[src/rtl/timer_counter_if.sv]
// Control, load and status signals between the TCR/TDR/THCSR register file and the 64-bit timer.
// The master drives the control and load signals; the timer (slave) returns the count and the status.
interface timer_counter_if #(
    parameter int CNT_W = 64,
    parameter int DIV_W = 4
);
    logic             timer_en;
    logic             div_en;
    logic [DIV_W-1:0] div_val;
    logic             timer_en_H_L;
    logic             tdr0_wr_sel;
    logic             tdr1_wr_sel;
    logic [31:0]      tdr0;
    logic [31:0]      tdr1;
    logic             dbg_mode;
    logic             halt_req;
    logic [CNT_W-1:0] cnt_value;
    logic             cnt_tick;
    logic             halt_ack;

    modport master (
        output timer_en, div_en, div_val, timer_en_H_L, tdr0_wr_sel, tdr1_wr_sel,
               tdr0, tdr1, dbg_mode, halt_req,
        input  cnt_value, cnt_tick, halt_ack
    );

    modport slave (
        input  timer_en, div_en, div_val, timer_en_H_L, tdr0_wr_sel, tdr1_wr_sel,
               tdr0, tdr1, dbg_mode, halt_req,
        output cnt_value, cnt_tick, halt_ack
    );
endinterface

[src/rtl/timer_counter.sv]
// 64-bit up-counter with a power-of-two prescaler, delayed TDR half-loads and a debug-halt handshake.
module timer_counter #(
    parameter int CNT_W   = 64,
    parameter int DIV_W   = 4,
    parameter int DIV_MAX = 8
) (
    input  logic           clk,
    input  logic           rst_n,
    timer_counter_if.slave bus
);
    logic       wr0_d, wr1_d;
    logic [7:0] p;
    logic [3:0] eff_div;
    logic [7:0] p_term;
    logic       undiv, load, tick;

    // Out-of-range exponents are clamped so the prescaler never exceeds 2^DIV_MAX.
    always_comb begin
        eff_div = 4'(bus.div_val);
        if (bus.div_val > DIV_W'(DIV_MAX)) eff_div = 4'(DIV_MAX);
    end

    assign p_term = 8'((9'd1 << eff_div) - 9'd1);
    assign undiv  = !bus.div_en || (eff_div == 4'd0);
    assign load   = wr0_d || wr1_d;
    assign tick   = bus.timer_en && !bus.halt_ack && (undiv || (p == p_term));

    always_ff @(posedge clk or negedge rst_n) begin
        if (!rst_n) begin
            wr0_d        <= 1'b0;
            wr1_d        <= 1'b0;
            bus.halt_ack <= 1'b0;
        end else begin
            wr0_d        <= bus.tdr0_wr_sel;
            wr1_d        <= bus.tdr1_wr_sel;
            bus.halt_ack <= bus.halt_req && bus.dbg_mode;
        end
    end

    always_ff @(posedge clk or negedge rst_n) begin
        if (!rst_n) begin
            p <= 8'd0;
        end else if (!bus.timer_en || bus.timer_en_H_L || load) begin
            p <= 8'd0;
        end else if (!bus.halt_ack) begin
            if (undiv || (p == p_term)) p <= 8'd0;
            else                        p <= p + 8'd1;
        end
    end

    // Clear beats load beats increment; only the increment branch raises cnt_tick.
    always_ff @(posedge clk or negedge rst_n) begin
        if (!rst_n) begin
            bus.cnt_value <= '0;
            bus.cnt_tick  <= 1'b0;
        end else begin
            bus.cnt_tick <= 1'b0;
            if (bus.timer_en_H_L) begin
                bus.cnt_value <= '0;
            end else if (load) begin
                if (wr0_d) bus.cnt_value[31:0]  <= bus.tdr0;
                if (wr1_d) bus.cnt_value[63:32] <= bus.tdr1;
            end else if (tick) begin
                bus.cnt_value <= bus.cnt_value + 64'd1;
                bus.cnt_tick  <= 1'b1;
            end
        end
    end
endmodule
[src/flat_wrapper.sv]
// flat-port wrapper written by rule: the top's interface ports become plain ports
module timer_counter_flat 
#(
    parameter int CNT_W   = 64,
    parameter int DIV_W   = 4,
    parameter int DIV_MAX = 8
)
  (clk, rst_n, bus_timer_en, bus_div_en, bus_div_val, bus_timer_en_H_L, bus_tdr0_wr_sel, bus_tdr1_wr_sel, bus_tdr0, bus_tdr1, bus_dbg_mode, bus_halt_req, bus_cnt_value, bus_cnt_tick, bus_halt_ack);
  timer_counter_if #(.CNT_W(CNT_W), .DIV_W(DIV_W)) bus_i ();
  input  logic clk;
  input  logic rst_n;
  input wire logic [$bits(bus_i.timer_en)-1:0] bus_timer_en;
  input wire logic [$bits(bus_i.div_en)-1:0] bus_div_en;
  input wire logic [$bits(bus_i.div_val)-1:0] bus_div_val;
  input wire logic [$bits(bus_i.timer_en_H_L)-1:0] bus_timer_en_H_L;
  input wire logic [$bits(bus_i.tdr0_wr_sel)-1:0] bus_tdr0_wr_sel;
  input wire logic [$bits(bus_i.tdr1_wr_sel)-1:0] bus_tdr1_wr_sel;
  input wire logic [$bits(bus_i.tdr0)-1:0] bus_tdr0;
  input wire logic [$bits(bus_i.tdr1)-1:0] bus_tdr1;
  input wire logic [$bits(bus_i.dbg_mode)-1:0] bus_dbg_mode;
  input wire logic [$bits(bus_i.halt_req)-1:0] bus_halt_req;
  output wire logic [$bits(bus_i.cnt_value)-1:0] bus_cnt_value;
  output wire logic [$bits(bus_i.cnt_tick)-1:0] bus_cnt_tick;
  output wire logic [$bits(bus_i.halt_ack)-1:0] bus_halt_ack;
  assign bus_i.timer_en = bus_timer_en;
  assign bus_i.div_en = bus_div_en;
  assign bus_i.div_val = bus_div_val;
  assign bus_i.timer_en_H_L = bus_timer_en_H_L;
  assign bus_i.tdr0_wr_sel = bus_tdr0_wr_sel;
  assign bus_i.tdr1_wr_sel = bus_tdr1_wr_sel;
  assign bus_i.tdr0 = bus_tdr0;
  assign bus_i.tdr1 = bus_tdr1;
  assign bus_i.dbg_mode = bus_dbg_mode;
  assign bus_i.halt_req = bus_halt_req;
  assign bus_cnt_value = bus_i.cnt_value;
  assign bus_cnt_tick = bus_i.cnt_tick;
  assign bus_halt_ack = bus_i.halt_ack;
  timer_counter #(.CNT_W(CNT_W), .DIV_W(DIV_W), .DIV_MAX(DIV_MAX)) u_core (.clk(clk), .rst_n(rst_n), .bus(bus_i));
endmodule
[config.mk]
export PLATFORM = asap7
export DESIGN_NAME = timer_counter_flat
export DESIGN_NICKNAME = d
export VERILOG_FILES = /design/src/rtl/timer_counter_if.sv /design/src/rtl/timer_counter.sv /design/src/flat_wrapper.sv
export SDC_FILE = /design/constraint.sdc
export NUM_CORES = 1
export LEC_CHECK = 0
export ABC_AREA = 1
export BUFFER_PORTS_ARGS = -buffer_cell BUFx2_ASAP7_75t_R
export CORE_ASPECT_RATIO = 1.4
export CORE_UTILIZATION = 35
export CORNER = WC
export DETAILED_ROUTE_END_ITERATION = 10
export SLEW_MARGIN = 10
export SYNTH_ARGS = -nofsm -noshare
export SYNTH_HDL_FRONTEND = slang
export SYNTH_SLANG_ARGS = --single-unit
[constraint.sdc]
# times in ps, capacitances in fF
create_clock -name clk -period 600 [get_ports clk]
set_input_delay 120 -clock clk [delete_from_list [all_inputs] [get_ports clk]]
set_output_delay 120 -clock clk [all_outputs]
set_load 2 [all_outputs]
==> metrics.log <==
[metrics] Die Area: 373 µm²
[metrics] effective utilization at floorplan: 35.4%
[metrics] R2R depth: 10
[metrics] P_sw: 0.116 mW
[metrics] area occupied by multi-input gates: 66.4 µm²
[metrics] DRC violation count after routing: 0
[metrics] Antenna Cells: 0
[metrics] count of input and output buffers: 142
[metrics] total count of hold-check failures in the final report: 0
[metrics] final non-filler cell area: 122 µm²
[metrics] DR WL/cell: 2.25 µm
[metrics] total CTS buffers: 9
[metrics] buffer levels on the longest clock path: 2
[metrics] Final Max Slew Viols: 0
[metrics] FFs w/ async S/R, synth: 100%
[metrics] net count of the finished layout: 1168
[metrics] most frequent cells in the layout: NOR2x1, BUFx2, OAI21x1
[metrics] sequential fraction of design power: 35.9%
[metrics] Max IR drop VDD: 0.911 mV
[metrics] DRT Pass-1 Iters: 4
[metrics] final-layout setup total negative slack: 0 ps
[metrics] type of element capturing the critical path: flop
[metrics] transition at the pin with the smallest max-transition slack: 252 ps
[metrics] final setup violation count: 0
[metrics] Post-DRT Antenna Nets: 0
[metrics] pre-CTS setup slack: 45.4 ps
[metrics] height of the die: 22.5 µm
[metrics] max-capacitance violation count: 0
[metrics] Top Metal Used: M5
[metrics] Num Clock Sinks: 76
[metrics] total placed instance area: 120 µm²
[metrics] post-CTS setup buffer count: 0
[metrics] total length of routed M4 wires: 240 µm
[metrics] arrival time at the worst endpoint: 596 ps
[metrics] DR iter-0 viols: 74
[metrics] post-route M2 wirelength: 1010 µm
[metrics] share of total power in the clock network: 30.0%
[metrics] count of vias placed by the detailed router: 8354
[metrics] share of layout cells above drive strength 1: 24.3%
[metrics] Synth top area share: 27.6%
[metrics] r2r startpoint: u_core.bus.cnt_value[1]
[metrics] overall power of the completed layout: 0.289 mW
[metrics] required time at the endpoint of the critical path: 663 ps
[metrics] mean area per synthesized cell: 0.118 µm²
[metrics] final cell utilization of the core: 41.4%
[metrics] clock tree from TritonCTS: built
[metrics] remaining max-slew budget at the tightest pin: 21.2%
[metrics] Top-Level Pins: 143
[metrics] launch point of the worst hold path: bus_tdr0_wr_sel
[metrics] post-cts sizing count: 0
[metrics] Hold Crit Depth: 1
[metrics] Remaining Overflow, GRT: 0
[metrics] shortest clock period the worst path allows after layout: 532 ps
[metrics] top cells by area, synth: DFFASRHQNx1, OAI21x1, NOR2x1
[metrics] Placer Congestion: 0.579
[metrics] number of placement rows: 75
[metrics] most common cell after layout, fill and taps aside: NOR2x1
[metrics] Yosys top cell by area: DFFASRHQNx1
[metrics] primary flip-flop cell chosen by synthesis mapping: DFFASRHQNx1
[metrics] combined area of all synthesized cells: 105 µm²
[metrics] HP Class: primary input to flop
[metrics] via count of the first global-routing pass: 7906
[metrics] Worst Clk Skew: 7.50 ps
[metrics] clock latency reported for the late side of the worst-skew pair: 97 ps
[metrics] routed vias/inst: 6.70
[metrics] Critical Setup Path Class: flop to flop
[metrics] internal power: 0.172 mW
[metrics] FF-to-FF setup slack: 68 ps
[metrics] H-Tree Depth: 3
[metrics] endpoint of the lowest-slack register-to-register path: u_core.bus.cnt_value[55]
[metrics] maximum frequency from static timing analysis: 1880 MHz
[metrics] maximum number of pins on one net before global-route repair: 65
[metrics] layout filler cell count: 1697
[metrics] reported leakage power: 1210 nW
[metrics] critical-path maximum fanout: 8
[metrics] hold buffers post-CTS: 0
[metrics] Die Width: 16.6 µm
[metrics] unrepaired setup endpoints after global routing: false
[metrics] CP Launch Type: flop
[metrics] M3 layer wire length in the routed design: 1480 µm
[metrics] HPWL after detailed placement: 2200 µm
[metrics] count of unique library cells instantiated by Yosys: 27
[metrics] CTS root buffer: BUFx4
[metrics] Warnings, synthesis: 1
[metrics] power density over the cells: 2370 nW/µm²
[metrics] growth of design area from synthesis to finish: 16.8%
[metrics] overall routed net length: 2800 µm
[metrics] overall routing resource usage: 9.11%
[metrics] share of total power consumed by net switching: 40.0%
[metrics] clock-pin transition on the worst setup and hold timing paths: 40 ps
[metrics] share of the clock period used by the worst path: 88.7%
[metrics] synthesized netlist cell count: 884
[metrics] number of synthesized register bits: 76
[metrics] smallest setup slack after layout: 67.5 ps
[metrics] register area: 28.8 µm²
[metrics] wire length of the first global-routing pass: 4280 µm
[metrics] run status: finished, final reports clean
[metrics] sequential fraction of the synthesis area: 27.6%
[metrics] worst min-delay path endpoint: u_core.wr0_d
[metrics] core region area: 295 µm²
[metrics] portion of total power attributed to combinational logic: 34.1%
## worst max-delay path, cell delays in order, from the launching register on
cell         delay [ps]
DFFASRHQNx1         107
NOR2x1               41
NAND2x2              43
NOR2x1               45
NAND2x2              58
INVx2                35
NAND2x1              35
INVx1                39
AO21x1               39
OA21x2               37
OAI21x1              17
## kinds of logic after synthesis
kind of cell | synth area share [%]
other cells | 0.0418
buf+inv | 8.88
simple gates | 30.6
compound gates | 31.7
flops | 27.6
xor+xnor | 1.24
## flip-flops by register name, summed over array words and instances, names as in the netlist
register,flops
u_core.bus.cnt_value,64
u_core.p,8
u_core.bus.cnt_tick,1
u_core.bus.halt_ack,1
u_core.wr0_d,1
u_core.wr1_d,1
## synthesized netlist by cell type, drive strengths merged, types with 4 or more instances
library cell,number
AND2,29
XOR2,7
AOI21,35
AND4,8
NAND2,121
BUF,37
OA21,46
AOI22,25
OAI21,144
AO21,45
AND3,19
OR3,4
NOR2,154
NAND3,10
DFFASRHQN,76
INV,118
## layer usage
metal	GRT usage, %	vias to the layer above
M1	-	3209
M2	19.5	4600
M3	19.9	463
M4	2.26	82
M5	2.28	0
M6	0	0
M7	0	-
## worst max-delay path by stage
stage                                  startpoint                  endpoint  slack [ps]  cells after the start
after floorplan                    bus_div_val[3]   u_core.bus.cnt_value[0]          95                     11
after global placement             bus_div_val[3]  u_core.bus.cnt_value[34]          51                     10
after detailed placement           bus_div_val[3]  u_core.bus.cnt_value[62]          45                     11
after CTS                 u_core.bus.cnt_value[1]  u_core.bus.cnt_value[55]          66                     10
after global routing      u_core.bus.cnt_value[1]  u_core.bus.cnt_value[55]          42                     10
final                     u_core.bus.cnt_value[1]  u_core.bus.cnt_value[55]          68                     10
## metrics by stage
stage,std cells,hold WS [ps]
CTS,1246,17.8
global placement,1230,112
detailed placement,1230,114
finish,1246,19.9
floorplan,959,91.8
global route,1246,12.5
## cell type report
type | count | area share [%]
clock buffer | 14 | 1.43
clock inverter | 2 | 0.131
inverter | 118 | 4.27
multi-input combinational | 652 | 54.4
sequential | 76 | 23.6
tap | 150 | 3.58
tie | 76 | 2.72
timing repair buffer | 158 | 9.87
## power groups by stage
stage / clock, mW / sequential [mW] / combinational (mW)
after floorplan: 0 / 0.105 / 0.0727
after global placement: 0 / 0.106 / 0.0988
after detailed placement: 0 / 0.106 / 0.0989
after CTS: 0.0874 / 0.104 / 0.0992
after global routing: 0.0915 / 0.105 / 0.104
final: 0.0868 / 0.104 / 0.0985
Power figures use the tool's default switching activity.
